## config.mk

```make
export PLATFORM = asap7
export DESIGN_NAME = ahb_master_if
export DESIGN_NICKNAME = d
export VERILOG_FILES = /design/src/rtl/ahb_pkg.sv /design/src/rtl/ahb_master_if.sv
export SDC_FILE = /design/constraint.sdc
export NUM_CORES = 1
export LEC_CHECK = 0
export BUFFER_PORTS_ARGS = -buffer_cell BUFx2_ASAP7_75t_R
export CAP_MARGIN = 30
export CORE_MARGIN = 1.2
export CORE_UTILIZATION = 50
export CORNER = BC
export CTS_BUF_LIST = BUFx16f_ASAP7_75t_R
export DETAILED_ROUTE_END_ITERATION = 6
export HOLD_SLACK_MARGIN = 12.0
export PLACE_DENSITY = 0.75
export SLEW_MARGIN = 20
export SYNTH_ARGS = -nofsm -noshare
export SYNTH_HDL_FRONTEND = slang
export SYNTH_SLANG_ARGS = --single-unit
```

## constraint.sdc

```tcl
# times in ps, capacitances in fF
create_clock -name clk -period 326 [get_ports clk]
set_input_delay 48.9 -clock clk [delete_from_list [all_inputs] [get_ports clk]]
set_output_delay 48.9 -clock clk [all_outputs]
set_load 10 [all_outputs]
```

## src/rtl/ahb_pkg.sv

```systemverilog
`default_nettype none
// ============================================================================
// Module   : ahb_pkg
// Desc     : AHB-Lite encodings and FSM state type for ahb_master_if
// Revision : 1.0 - initial release
// ============================================================================
package ahb_pkg;

    localparam logic [1:0] c_HTRANS_IDLE   = 2'b00;
    localparam logic [1:0] c_HTRANS_NONSEQ = 2'b10;

    localparam logic [2:0] c_HSIZE_BYTE = 3'b000;
    localparam logic [2:0] c_HSIZE_HALF = 3'b001;
    localparam logic [2:0] c_HSIZE_WORD = 3'b010;

    localparam logic [2:0] c_HBURST_SINGLE = 3'b000;

    typedef enum logic [1:0] {
        ST_IDLE = 2'b00,
        ST_ADDR = 2'b01,
        ST_DATA = 2'b10,
        ST_RESP = 2'b11
    } state_t;

endpackage
`default_nettype wire

```

## src/rtl/ahb_master_if.sv

```systemverilog
`default_nettype none
// ============================================================================
// Module   : ahb_master_if
// Desc     : Single-transfer AHB-Lite master driven by core read/write pulses
// Revision : 1.0 - initial release
// ============================================================================
module ahb_master_if
    import ahb_pkg::*;
#(
    parameter int unsigned TIMEOUT_CYCLES = 255,
    parameter logic [3:0]  HPROT_VAL      = 4'b0011
) (
    input  logic        clk,
    input  logic        rst_n,
    input  logic        ahb_rd_en,
    input  logic        ahb_wr_en,
    input  logic [31:0] ahb_addr,
    input  logic [31:0] ahb_wr_data,
    input  logic [1:0]  ahb_size,
    output logic [31:0] ahb_rd_data,
    output logic        ahb_rd_vld,
    output logic        ahb_busy,
    output logic        bus_err,
    output logic [31:0] HADDR,
    output logic [1:0]  HTRANS,
    output logic        HWRITE,
    output logic [2:0]  HSIZE,
    output logic [2:0]  HBURST,
    output logic [3:0]  HPROT,
    output logic [31:0] HWDATA,
    input  logic [31:0] HRDATA,
    input  logic        HREADY,
    input  logic        HRESP
);

    localparam int unsigned         c_CNT_W   = $clog2(TIMEOUT_CYCLES + 1);
    localparam logic [c_CNT_W-1:0]  c_CNT_MAX = c_CNT_W'(TIMEOUT_CYCLES);

    state_t              r_state;
    state_t              w_state_next;
    logic [c_CNT_W-1:0]  r_cnt;
    logic [c_CNT_W-1:0]  w_cnt_next;
    logic [c_CNT_W-1:0]  w_cnt_inc;

    logic [1:0]  r_htrans;
    logic [31:0] r_haddr;
    logic        r_hwrite;
    logic [2:0]  r_hsize;
    logic [31:0] r_hwdata;
    logic [31:0] r_wdata;
    logic [31:0] r_rd_data;
    logic        r_rd_vld;
    logic        r_busy;
    logic        r_err;

    logic        w_req;
    logic        w_illegal;
    logic        w_launch;
    logic        w_to_data;
    logic        w_err_pulse;
    logic        w_rd_pulse;
    logic        w_rd_ok;
    logic [31:0] w_hwdata_rep;

    assign w_req     = ahb_rd_en | ahb_wr_en;
    assign w_cnt_inc = (r_cnt == c_CNT_MAX) ? r_cnt : r_cnt + 1'b1;

    always_comb begin
        w_illegal = 1'b1;
        case ({1'b0, ahb_size})
            c_HSIZE_BYTE: w_illegal = 1'b0;
            c_HSIZE_HALF: w_illegal = ahb_addr[0];
            c_HSIZE_WORD: w_illegal = (ahb_addr[1:0] != 2'b00);
            default:      w_illegal = 1'b1;
        endcase
    end

    // Byte and halfword writes are mirrored onto every lane the slave may pick.
    always_comb begin
        w_hwdata_rep = r_wdata;
        case (r_hsize)
            c_HSIZE_BYTE: w_hwdata_rep = {4{r_wdata[7:0]}};
            c_HSIZE_HALF: w_hwdata_rep = {2{r_wdata[15:0]}};
            default:      w_hwdata_rep = r_wdata;
        endcase
    end

    always_comb begin
        w_state_next = r_state;
        w_cnt_next   = r_cnt;
        w_launch     = 1'b0;
        w_to_data    = 1'b0;
        w_err_pulse  = 1'b0;
        w_rd_pulse   = 1'b0;
        w_rd_ok      = 1'b0;
        case (r_state)
            ST_IDLE: begin
                if (w_req) begin
                    if (w_illegal) begin
                        w_state_next = ST_RESP;
                        w_err_pulse  = 1'b1;
                        w_rd_pulse   = ~ahb_wr_en;
                    end else begin
                        w_state_next = ST_ADDR;
                        w_launch     = 1'b1;
                    end
                end
            end
            ST_ADDR: begin
                w_cnt_next = '0;
                if (HREADY) begin
                    w_state_next = ST_DATA;
                    w_to_data    = 1'b1;
                end
            end
            ST_DATA: begin
                if (HREADY) begin
                    w_cnt_next = '0;
                    if (HRESP) begin
                        w_state_next = ST_RESP;
                        w_err_pulse  = 1'b1;
                        w_rd_pulse   = ~r_hwrite;
                    end else if (r_hwrite) begin
                        w_state_next = ST_IDLE;
                    end else begin
                        w_state_next = ST_RESP;
                        w_rd_pulse   = 1'b1;
                        w_rd_ok      = 1'b1;
                    end
                end else if (w_cnt_inc == c_CNT_MAX) begin
                    // A stalled slave is abandoned rather than hanging the core.
                    w_cnt_next   = '0;
                    w_state_next = ST_RESP;
                    w_err_pulse  = 1'b1;
                    w_rd_pulse   = ~r_hwrite;
                end else begin
                    w_cnt_next = w_cnt_inc;
                end
            end
            ST_RESP: w_state_next = ST_IDLE;
            default: w_state_next = ST_IDLE;
        endcase
    end

    always_ff @(posedge clk or negedge rst_n) begin
        if (!rst_n) begin
            r_state <= ST_IDLE;
            r_cnt   <= '0;
        end else begin
            r_state <= w_state_next;
            r_cnt   <= w_cnt_next;
        end
    end

    always_ff @(posedge clk or negedge rst_n) begin
        if (!rst_n) begin
            r_htrans  <= c_HTRANS_IDLE;
            r_haddr   <= '0;
            r_hwrite  <= 1'b0;
            r_hsize   <= '0;
            r_hwdata  <= '0;
            r_wdata   <= '0;
            r_rd_data <= '0;
            r_rd_vld  <= 1'b0;
            r_busy    <= 1'b0;
            r_err     <= 1'b0;
        end else begin
            r_rd_vld <= w_rd_pulse;
            r_err    <= w_err_pulse;
            r_busy   <= (w_state_next != ST_IDLE);
            if (w_rd_pulse) begin
                r_rd_data <= w_rd_ok ? HRDATA : 32'h0;
            end
            if (w_launch) begin
                r_htrans <= c_HTRANS_NONSEQ;
                r_haddr  <= ahb_addr;
                r_hwrite <= ahb_wr_en;
                r_hsize  <= {1'b0, ahb_size};
                r_wdata  <= ahb_wr_data;
            end
            if (w_to_data) begin
                r_htrans <= c_HTRANS_IDLE;
                r_hwdata <= w_hwdata_rep;
            end
        end
    end

    assign ahb_rd_data = r_rd_data;
    assign ahb_rd_vld  = r_rd_vld;
    assign ahb_busy    = r_busy;
    assign bus_err     = r_err;
    assign HADDR       = r_haddr;
    assign HTRANS      = r_htrans;
    assign HWRITE      = r_hwrite;
    assign HSIZE       = r_hsize;
    assign HBURST      = c_HBURST_SINGLE;
    assign HPROT       = HPROT_VAL;
    assign HWDATA      = r_hwdata;

endmodule
`default_nettype wire

```

# Yosys cells after proc, flatten, opt, wreduce, memory -nomap -nowiden
# Index checks and enable logic that the tools add are counted.
# totals
reg_bits	146
latchBits	0
ram_bits	0
romBits	0
in_bits	104
out_inout_bits	112
word_cells	69
mem_count	0
# op_classes
addsub	1
mul	0
div_mod_pow	0
n_lt_le_gt_ge	0
eq_ne	8
shift	0
n_mux	38
n_bitwise	3
n_reduce_logical	7
# op_table
cell	count
one-hot mux 32 bit (2 select lines)	1
2-to-1 mux 32 bit	1
2-to-1 mux 8 bit	3
2-to-1 mux 1 bit	19
2-to-1 mux 2 bit	9
equality test 8 bit, second input constant	2
one-hot mux 8 bit (2 select lines)	1
adder 8 x 1 -> 8 bit, second input constant	1
one-hot mux 2 bit (4 select lines)	1
nonzero test 2 bit	4
equality test 2 x 1 -> 1 bit, second input constant	3
equality test 2 bit, second input constant	3
zero test 2 bit	2
one-hot mux 1 bit (2 select lines)	2
zero test 3 bit	1
one-hot mux 1 bit (3 select lines)	1
inverter 1 bit	2
OR 1 bit	1

# Longest topological paths before layout
# Gate-level depths: netlist of the first run.
# depth
word_depth	7
ltp_mapped	6
ltp_nobuf	4

# Least setup slack after synthesis of the first run
# No wires, ideal clock.
# synth_path
path_kind	register -> register
from	reg r_cnt[4]
to	reg r_rd_data[22], in the netlist ahb_rd_data[22]
setup_ps	5.8
arrival_time_ps	191.7
required_time_ps	320.2
path_slack_ps	128.5
path_stages_with_launch	7
n_path_buf	2
synth_period_minus_slack_ps	197.5
cell_sequence	DFFASRHQNx1 OR3x2 OR4x1 BUFx6f AO21x2 BUFx6f AO32x2
# synth_via
elab_chain_len	6
word_cells_on_any_way	7
classes_between	add/sub (1); eq/ne (2); mux (4)
# synth_rtl
element	line_no	rtl
start, declared	ahb_master_if.sv:41	logic [c_CNT_W-1:0] r_cnt;
start signal, assigned	ahb_master_if.sv:151	r_cnt <= w_cnt_next;
adder 8 x 1 -> 8 bit / equality test 8 bit (equally long branches)	ahb_master_if.sv:66	assign w_cnt_inc = (r_cnt == c_CNT_MAX) ? r_cnt : r_cnt + 1'b1;
2-to-1 mux 8 bit *	ahb_master_if.sv:66	
equality test 8 bit *	ahb_master_if.sv:130	end else if (w_cnt_inc == c_CNT_MAX) begin
2-to-1 mux 1 bit *	ahb_master_if.sv:130	
2-to-1 mux 1 bit *	ahb_master_if.sv:117	if (HREADY) begin
one-hot mux 1 bit (2 select lines) *	ahb_master_if.sv:96	case (r_state)
end signal, assigned	ahb_master_if.sv:172	r_rd_data <= w_rd_ok ? HRDATA : 32'h0;
end, declared	ahb_master_if.sv:51	logic [31:0] r_rd_data;
# Mark *: on every way between the ends. The rest lies on a longest branch, timed or not.
# A chain may end at the register's enable or synchronous reset.

# Final worst setup path of the first run
# layout_path
from	reg r_state[0]
to	reg r_htrans[1], in the netlist HTRANS[1]
# layout_via
elab_chain_len	3
word_cells_on_any_way	6
classes_between	eq/ne (1); mux (3); reduce/logical (2)
# layout_rtl
element	line_no	rtl
start, declared	ahb_master_if.sv:39	state_t r_state;
start signal, assigned	ahb_master_if.sv:150	r_state <= w_state_next;
equality test 2 x 1 -> 1 bit / zero test 2 bit (equally long branches)	ahb_master_if.sv:96	
2-to-1 mux 1 bit	ahb_master_if.sv:96	
2-to-1 mux 2 bit / nonzero test 2 bit (equally long branches)	n/a	
end signal, assigned	ahb_master_if.sv:157	r_htrans <= c_HTRANS_IDLE;
end signal, assigned	ahb_master_if.sv:175	r_htrans <= c_HTRANS_NONSEQ;
end signal, assigned	ahb_master_if.sv:182	r_htrans <= c_HTRANS_IDLE;
end, declared	ahb_master_if.sv:45	logic [1:0] r_htrans;
# Several ways; a longest one is shown, not always the timed one.

==> reports/results.tsv, run 1 <==
stage	metric	value	unit
status	status	complete, no violations	
worst_setup_path	CP cell instances	OA211x2 > BUFx3 > BUFx16f > AND2x2 > OA21x2	
clocking	Clock Tree Root	BUFx16f	
floorplan	Total Die Area	269	um^2
routing	antenna-violating nets left	0	
routing	routed vias	7432	
routing	DR WL/cell	1.98	um
layout	commonest cells after routing, fill and taps aside	221 x BUFx2, 147 x TIEHIx1, 145 x DFFASRHQNx1, 134 x INVx1, 87 x AO21x1	
worst_setup_path	R2R Path End	HTRANS[1]	
synthesis	Syn Inst Count	665	
layout	ANT cells	0	
clocking	CTS resizes	0	
worst_setup_path	crit path DAT	285	ps
routing	number of DRC markers in iteration 0	204	
sta	Worst-Margin Slew	145	ps
clocking	clk sinks	145	
floorplan	Initial Utilization	51.0	%
routing	TritonRoute pass-1 iters	4	
job	Max Cap Viol	0	
routing	# DRC	0	
sta	Achievable Freq	4080	MHz
place	PortBufs	206	
sta	Slew Viols, Final	0	
place	Final Wtd Congestion	0.547	
global_routing	largest net degree at the start of global routing	75	
synthesis	sequential area share after synthesis	56.2	%
place	placed cell count	1081	
worst_setup_path	crit-path max FO	44	
worst_setup_path	CP Launch Type	register	
routing	drt via density	6.58	
routing	routed wire length	2.24	mm
sta	Hold Violations, Final	0	
floorplan	Die X	16.4	um
sta	Final period util	75.1	%
worst_setup_path	Reg2Reg Depth	5	
worst_setup_path	setup slack, reg-to-reg	81	ps
worst_setup_path	Crit-path slowest cell	DFFASRHQNx1	
synthesis	mapped cell area	97.8	um^2
synthesis	YS warnings	1	
floorplan	I/O pin cnt	216	
layout	Final Non-Filler Cells	1130	
sta	setup_tns	0	ps
layout	most common cell after layout, fill and taps aside	BUFx2	
synthesis	Synth Flop Type	DFFASRHQNx1	
clocking	Setup Buffers After CTS	0	
synthesis	#FFs+latches synth	145	
floorplan	die height	16.4	um
layout	Synth-to-Final Area Change	30.4	%
hold_path	Hold Crit Class	input pin to asynchronous set/reset pin	
clocking	TritonCTS clock tree	done	
synthesis	syn_area_per_cell	0.147	um^2
worst_setup_path	source of the critical timing path	r_state[0]	
sta	clk_skew	4.78	ps
global_routing	Total GRT Usage	9.98	%
global_routing	vias in the first global route	6744	
clocking	later-pin clock latency in the skew report	47	ps
sta	max_slew headroom	54.6	%
layout	ratio of cells with drive above 1 in the final layout	33.7	%
floorplan	Core ar.	192	um^2
sta	RSZ-0062 raised after global routing	no	
layout	FILL cells	1059	
clocking	CTS H-tree lvls	4	
clocking	Max clock buf depth	2	
worst_setup_path	crit-path max cell delay	52	ps
worst_setup_path	Worst EP required	366	ps
worst_setup_path	worst setup path category	register to register	
synthesis	count of cell types in the netlist	30	
worst_setup_path	CP endpoint	HTRANS[1]	
worst_setup_path	crit end category	register	
layout	Core Util, Final	66.5	%
pwr	pwr/cell area	31900	nW/um^2
worst_setup_path	worst flop-to-flop path startpoint	r_state[0]	
place	post-DP HPWL	1.64	mm
global_routing	GR Overflow Total	0	
sta	crit path time final	245	ps
sta	Hold Slack	13.2	ps
floorplan	FP Rows	51	
sta	final setup vio count	0	
layout	Final Net Count	1119	
synthesis	Post-synth ARST share	100	%
pwr	VDD IR-drop max	7.11	mV
clocking	TritonCTS Buffers	17	
global_routing	global-route wire length before repair	3.42	mm
clocking	CTS clk-pin slew, worst paths	9	ps
pwr	Leak	58.6	nW
[stage by stage]
stage / worst slack (ps) / power (mW) / instance area (um^2)
after floorplan: 128 / 2.88 / 104
after global placement: 82.2 / 3.24 / 119
after detailed placement: 82.0 / 3.25 / 119
after CTS: 80.5 / 4.07 / 127
after global routing: 79.7 / 4.18 / 128
final: 81.0 / 4.07 / 128
[final cells by class]
class                      count  area (um^2)  area share [%]
multi-input combinational    332         32.8            25.7
clock buffer                  17         5.45            4.27
tie                          154         6.74            5.28
clock inverter                15         1.33            1.04
inverter                     133         5.82            4.56
sequential                   145         55.0            43.1
tap                          102         2.97            2.33
timing repair buffer         232         17.5            13.7
[routing by layer]
layer  wire (um)  up-vias  part of all wire [%]  track usage [%]
M7             0        -                     0                0
M6             0        0                     0                0
M5            99        0                   4.4             3.32
M4           344      110                    15             5.40
M3           994      554                    44             17.6
M2           801     4016                    36             23.5
M1             -     2752                     -                -
[critical path: cells and delay by family, from the launching register on]
kind                   cells  cell delay, ps
flip-flops                 1              52
AO/OA/AOI/OAI              2              65
buffers and inverters      2              57
AND/OR/NAND/NOR            1              40
[registers in the layout, summed over array words and instances, names as in the netlist]
name and flops:
HADDR 32, HSIZE 2, HTRANS 1, HWDATA 32, HWRITE 1, ahb_busy 1
ahb_rd_data 32, ahb_rd_vld 1, bus_err 1, r_cnt 8, r_state 2, r_wdata 32
[synth_stat cells, drive strengths merged (10+ instances only)]
cell	count	share of area, %
AND2	16	1.4
AND3	54	4.8
AO21	88	7.9
AO32	33	4.0
AOI21	24	2.9
BUF	53	4.3
DFFASRHQN	145	56
INV	133	5.9
NAND2	27	2.4
OA21	14	1.5
OA211	28	3.3
OR2	10	0.89
OR3	14	1.3
[worst min-delay path by stage]
stage	start	endpoint	slack [ps]	depth (start not counted)
3_3_place_gp	HADDR[25]	HADDR[25]	48	2
3_5_place_dp	HADDR[20]	HADDR[20]	48	2
6_report	rst_n	HWDATA[5]	13	2
4_1_cts	HRDATA[30]	ahb_rd_data[30]	13	2
5_1_grt	HRDATA[13]	ahb_rd_data[13]	13	2
2_1_floorplan	rst_n	HADDR[0]	32	0
[cells by family after synthesis]
family                    count (synthesis)  synth area share (%)
xor gates and xnor gates                  1                 0.164
buffers and inverters                   186                  10.2
and+or+nand+nor                         135                  12.3
other                                     2                0.0894
AOI/OAI and AO/OA                       196                  21.0
DFF                                     145                  56.2
[what timing repair did]
action | CTS | global route
hold buffers | 16 | 0
endpoints found under the hold margin | 16 | 0
endpoints found under the setup margin | 0 | 0
[power breakdown]
part | switching (mW) | internal, mW
combinational | 1.36 | 0.677
sequential | 0.166 | 1.05
clock | 0.315 | 0.496
(Power assumes the default switching activity.)
==> inputs of run 2 (changes only) <==
--- a/config.mk
+++ b/config.mk
@@ -8,7 +8,7 @@
 export BUFFER_PORTS_ARGS = -buffer_cell BUFx2_ASAP7_75t_R
 export CAP_MARGIN = 30
 export CORE_MARGIN = 1.2
-export CORE_UTILIZATION = 50
+export CORE_UTILIZATION = 48
 export CORNER = BC
 export CTS_BUF_LIST = BUFx16f_ASAP7_75t_R
 export DETAILED_ROUTE_END_ITERATION = 6
==> constraint.sdc (replaced) <==
# times in ps, capacitances in fF
create_clock -name clk -period 200 [get_ports clk]
set_input_delay 30 -clock clk [delete_from_list [all_inputs] [get_ports clk]]
set_output_delay 30 -clock clk [all_outputs]
set_load 10 [all_outputs]
==> run 2 against run 1 <==
Combinational power is 71% higher; sequential share of layout area shrank 3.7 points; worst setup slack worse by 76 ps; via count is 13% higher; flip-flop and latch count unchanged; register-to-register slack lost 76 ps; utilization is 3.5 points higher; highest routed layer unchanged; power is 66% higher; largest cell class unchanged; sequential power grew 61%; global-route usage increased by 0.94 points.
==> reports/results.tsv, run 2 (synthesis gave the netlist of run 1 again) <==
stage	metric	value	unit
floorplan	Initial Utilization	49.1	%
routing	DR WL/cell	1.96	um
layout	ratio of cells with drive above 1 in the final layout	42.5	%
sta	Worst-Margin Slew	78.0	ps
routing	routed vias	8433	
clocking	TritonCTS Buffers	17	
worst_setup_path	Reg2Reg Depth	5	
status	status	complete, no violations	
worst_setup_path	setup slack, reg-to-reg	5	ps
floorplan	Total Die Area	278	um^2
sta	clk_skew	5.39	ps
sta	Hold Violations, Final	0	
routing	routed wire length	2.53	mm
global_routing	vias in the first global route	7644	
clocking	Clock Tree Root	BUFx16f	
layout	ANT cells	0	
sta	RSZ-0062 raised after global routing	no	
place	placed cell count	1103	
sta	Slew Viols, Final	0	
layout	most common cell after layout, fill and taps aside	BUFx2	
routing	drt via density	6.53	
sta	final setup vio count	0	
clocking	Max clock buf depth	2	
floorplan	FP Rows	52	
routing	number of DRC markers in iteration 0	183	
layout	Final Non-Filler Cells	1291	
worst_setup_path	worst flop-to-flop path startpoint	r_cnt[3]	
sta	setup_tns	0	ps
clocking	later-pin clock latency in the skew report	47	ps
worst_setup_path	crit-path max FO	9	
global_routing	largest net degree at the start of global routing	34	
routing	TritonRoute pass-1 iters	4	
clocking	CTS clk-pin slew, worst paths	9	ps
global_routing	Total GRT Usage	10.9	%
routing	antenna-violating nets left	0	
global_routing	GR Overflow Total	0	
sta	max_slew headroom	75.6	%
job	Max Cap Viol	0	
clocking	CTS H-tree lvls	4	
routing	DR WL M3	1.20	mm
pwr	Leak	67.0	nW
routing	M4 wire length	329	um
sta	Achievable Freq	5120	MHz
layout	FILL cells	1002	
sta	Final period util	97.6	%
worst_setup_path	Worst EP required	238	ps
pwr	VDD IR-drop max	14.1	mV
global_routing	global-route wire length before repair	3.96	mm
worst_setup_path	R2R Path End	r_cnt[4]	
place	post-DP HPWL	1.70	mm
routing	# DRC	0	
worst_setup_path	crit path DAT	233	ps
place	Final Wtd Congestion	0.551	
floorplan	die height	16.7	um
floorplan	Die X	16.7	um
place	PortBufs	206	
hold_path	Hold Crit Class	input pin to asynchronous set/reset pin	
worst_setup_path	CP Launch Type	register	
worst_setup_path	worst setup path category	register to register	
floorplan	I/O pin cnt	216	
pwr	pwr/cell area	48400	nW/um^2
floorplan	Core ar.	199	um^2
clocking	clk sinks	145	
sta	crit path time final	195	ps
routing	DRT M2 WL	893	um
layout	Synth-to-Final Area Change	42.7	%
worst_setup_path	crit end category	register	
layout	commonest cells after routing, fill and taps aside	359 x BUFx2, 147 x TIEHIx1, 145 x DFFASRHQNx1, 134 x INVx1, 87 x AO21x1	
layout	Final Net Count	1279	
clocking	TritonCTS clock tree	done	
run 2: how the worst max path moves through the flow:
stage	slack, ps	start	endpoint	depth (start not counted)
floorplan	2	r_cnt[4]	ahb_rd_data[22]	6
global placement	6	r_cnt[5]	ahb_rd_data[24]	4
CTS	0.1	r_cnt[3]	ahb_rd_data[22]	4
finish	5	r_cnt[3]	r_cnt[4]	5
global route	2	HSIZE[1]	HSIZE[1]	3
detailed placement	3	r_cnt[5]	ahb_rd_data[22]	4
run 2: critical path: stages, from the launching register on:
cell and delay, ps:
DFFASRHQNx1 45, OR3x2 33, OR4x1 35, BUFx3 22
OA211x2 27, AO221x1 22
run 2: stage by stage:
stage | util (%) | total power [mW] | hold slack (ps) | worst slack (ps) | cell area (um^2)
after floorplan | - | 4.69 | 13.1 | 2.47 | 104
after global placement | 61.0 | 5.34 | 42.5 | 5.93 | 122
after detailed placement | 61.0 | 5.36 | 42.6 | 3.10 | 122
after CTS | 69.9 | 6.73 | 12.2 | 0.122 | 139
after global routing | 70.0 | 6.93 | 13.8 | 1.61 | 140
final | 70.0 | 6.75 | 14.0 | 4.77 | 140
run 2: area by class of cell:
type | count | area, um^2 | area share, %
tap | 104 | 3.03 | 2.17
clock inverter | 14 | 0.977 | 0.700
timing repair buffer | 391 | 29.7 | 21.3
tie | 154 | 6.74 | 4.83
clock buffer | 17 | 5.45 | 3.91
multi-input combinational | 333 | 32.9 | 23.5
inverter | 133 | 5.82 | 4.17
sequential | 145 | 55.0 | 39.4
run 2: timing repair:
item / CTS / global route
endpoints found under the setup margin: 1 / 33
resized for setup: 2 / 2
pin swaps: 0 / 0
hold buffers: 155 / 0
setup buffers: 0 / 1
cloned: 0 / 1
endpoints found under the hold margin: 131 / 0
run 2: routing by layer:
layer  vias to the layer above  track usage [%]  part of all wire, %
M1                        3073                -                    -
M2                        4521             25.5                   35
M3                         734             21.1                   48
M4                         105             3.69                   13
M5                           0             3.52                  3.9
M6                           0                0                    0
M7                           -                0                    0
run 2: power breakdown:
group,switching [mW],internal [mW],total (mW)
combinational,2.30,1.19,3.49
sequential,0.248,1.71,1.96
clock,0.501,0.803,1.30
total,3.05,3.70,6.75
==> inputs of run 3 (changes only) <==
--- a/config.mk
+++ b/config.mk
@@ -14,6 +14,7 @@
 export DETAILED_ROUTE_END_ITERATION = 6
 export HOLD_SLACK_MARGIN = 12.0
 export PLACE_DENSITY = 0.75
+export SETUP_SLACK_MARGIN = 20.0
 export SLEW_MARGIN = 20
 export SYNTH_ARGS = -nofsm -noshare
 export SYNTH_HDL_FRONTEND = slang
==> run 3 against run 2 <==
Worst setup slack improved by 10 ps; final area increased by 0.78%; sequential share of layout area decreased by 0.31 points; combinational power about the same; critical path type unchanged; largest cell class unchanged.
==> reports/results.tsv, run 3 (synthesis gave the netlist of run 1 again) <==
stage	metric	value	unit
sta	Worst-Margin Slew	80.5	ps
routing	TritonRoute pass-1 iters	4	
global_routing	Total GRT Usage	11.1	%
worst_setup_path	worst flop-to-flop path startpoint	r_cnt[3]	
worst_setup_path	CP Launch Type	register	
layout	Final Non-Filler Cells	1303	
hold_path	Hold Crit Class	input pin to register	
worst_setup_path	CP cell instances	OR3x2 > OR4x1 > BUFx3 > OA211x2 > AO221x1	
floorplan	Initial Utilization	49.1	%
routing	antenna-violating nets left	0	
place	placed cell count	1103	
routing	DR WL/cell	1.96	um
worst_setup_path	R2R Path End	r_cnt[4]	
sta	Slew Viols, Final	0	
clocking	CTS clk-pin slew, worst paths	11	ps
pwr	pwr/cell area	48200	nW/um^2
sta	Hold Violations, Final	0	
worst_setup_path	Crit path buffers/inverters	1	
place	PortBufs	206	
layout	most common cell after layout, fill and taps aside	BUFx2	
floorplan	Die X	16.7	um
sta	final setup vio count	0	
pwr	VDD IR-drop max	15.3	mV
routing	routed wire length	2.56	mm
floorplan	FP Rows	52	
routing	drt via density	6.46	
routing	# DRC	0	
status	status	complete, no violations	
pwr	total power draw	6.78	mW
layout	FILL cells	989	
worst_setup_path	Crit-path slowest cell	DFFASRHQNx1	
place	Final Wtd Congestion	0.544	
clocking	TritonCTS clock tree	done	
sta	setup_tns	0	ps
global_routing	vias in the first global route	7877	
worst_setup_path	Worst EP required	238	ps
layout	Synth-to-Final Area Change	43.8	%
place	dpl ws	4.24	ps
worst_setup_path	CP endpoint	r_cnt[4]	
clocking	later-pin clock latency in the skew report	49	ps
clocking	Clock Tree Root	BUFx16f	
clocking	CTS H-tree lvls	4	
sta	RSZ-0062 raised after global routing	yes	
routing	routed vias	8416	
worst_setup_path	Critical Path Stages	5	
global_routing	largest net degree at the start of global routing	43	
worst_setup_path	crit-path max FO	7	
sta	Final period util	92.4	%
layout	Final Net Count	1291	
sta	max_slew headroom	74.8	%
sta	Hold Slack	14.6	ps
sta	Achievable Freq	5410	MHz
place	post-DP HPWL	1.72	mm
worst_setup_path	crit path DAT	223	ps
worst_setup_path	worst setup path category	register to register	
worst_setup_path	crit-path max cell delay	46	ps
layout	ratio of cells with drive above 1 in the final layout	43.4	%
sta	crit path time final	185	ps
worst_setup_path	crit end category	register	
global_routing	global-route wire length before repair	4.00	mm
floorplan	Core ar.	199	um^2
worst_setup_path	Reg2Reg Depth	5	
floorplan	Total Die Area	278	um^2
global_routing	GR Overflow Total	0	
clocking	TritonCTS Buffers	17	
sta	clk_skew	7.67	ps
sta	fin worst setup slack	15.1	ps
worst_setup_path	setup slack, reg-to-reg	15	ps
worst_setup_path	CP top delay family	simple AND/OR/NAND/NOR gates	
layout	commonest cells after routing, fill and taps aside	364 x BUFx2, 147 x TIEHIx1, 145 x DFFASRHQNx1, 133 x INVx1, 87 x AO21x1	
clocking	Max clock buf depth	2	
clocking	clk sinks	145	
layout	ANT cells	0	
worst_setup_path	source of the critical timing path	r_cnt[3]	
floorplan	I/O pin cnt	216	
floorplan	die height	16.7	um
routing	number of DRC markers in iteration 0	220	
job	Max Cap Viol	0	
pwr	Leak	68.6	nW
run 3: cell count changes in the layout (fill, tap and decap cells not counted), sizes merged:
| cell | delta |
|---|---|
| AND2 | +1 |
| AO21 | -1 |
| BUF | +11 |
| INV | +1 |
run 3: where the power goes:
| part | total [mW] | switching, mW | internal (mW) |
|---|---|---|---|
| registers | 1.97 | 0.257 | 1.71 |
| logic | 3.51 | 2.31 | 1.21 |
| clock network | 1.29 | 0.491 | 0.803 |
run 3: routing by layer:
| layer | GRT usage, % | up-vias | routed length, um |
|---|---|---|---|
| M5 | 3.91 | 0 | 113 |
| M7 | 0 | - | 0 |
| M6 | 0 | 0 | 0 |
| M4 | 4.36 | 111 | 356 |
| M2 | 25.4 | 4447 | 874 |
| M1 | - | 3096 | - |
| M3 | 21.1 | 762 | 1210 |
run 3: worst min-delay path, cell delays in order:
cell	delay (ps)
BUFx2	10
BUFx2	12
AND3x1	10
AO21x1	12
run 3: final cells by class:
class                   count  area, um^2  share of cell area, %
multi-input cells         333        33.0                   23.5
well taps                 104        3.03                   2.16
repair buffers            402        30.6                   21.8
tie cells                 154        6.74                   4.79
clock inverters            14       0.948                  0.674
flip-flops and latches    145        55.0                   39.1
repair inverters            1      0.0583                 0.0415
inverters                 133        5.86                   4.17
clock buffers              17        5.45                   3.88
run 3: how the worst min path moves through the flow:
stage | start | to | slack (ps) | cells past startpoint
6_report | ahb_wr_data[0] | r_wdata[0] | 15 | 4
3_5_place_dp | rst_n | HWDATA[6] | 36 | 1
4_1_cts | ahb_wr_data[7] | r_wdata[7] | 12 | 4
5_1_grt | ahb_wr_data[4] | r_wdata[4] | 14 | 4
2_1_floorplan | rst_n | HADDR[0] | 13 | 0
3_3_place_gp | rst_n | HWDATA[0] | 37 | 1
run 3: what timing repair did:
action,CTS,global route
hold buffers,160,1
setup buffers,3,2
setup endpoints to repair,63,77
pin swaps,2,2
endpoints found under the hold margin,119,1
gates resized for setup,12,10
cloned,1,2
run 3: stage by stage:
| stage | area (um^2) | util (%) |
|---|---|---|
| floorplan | 105 | - |
| global placement | 121 | 60.9 |
| detailed placement | 121 | 60.9 |
| CTS | 140 | 70.2 |
| global route | 141 | 70.5 |
| finish | 141 | 70.5 |
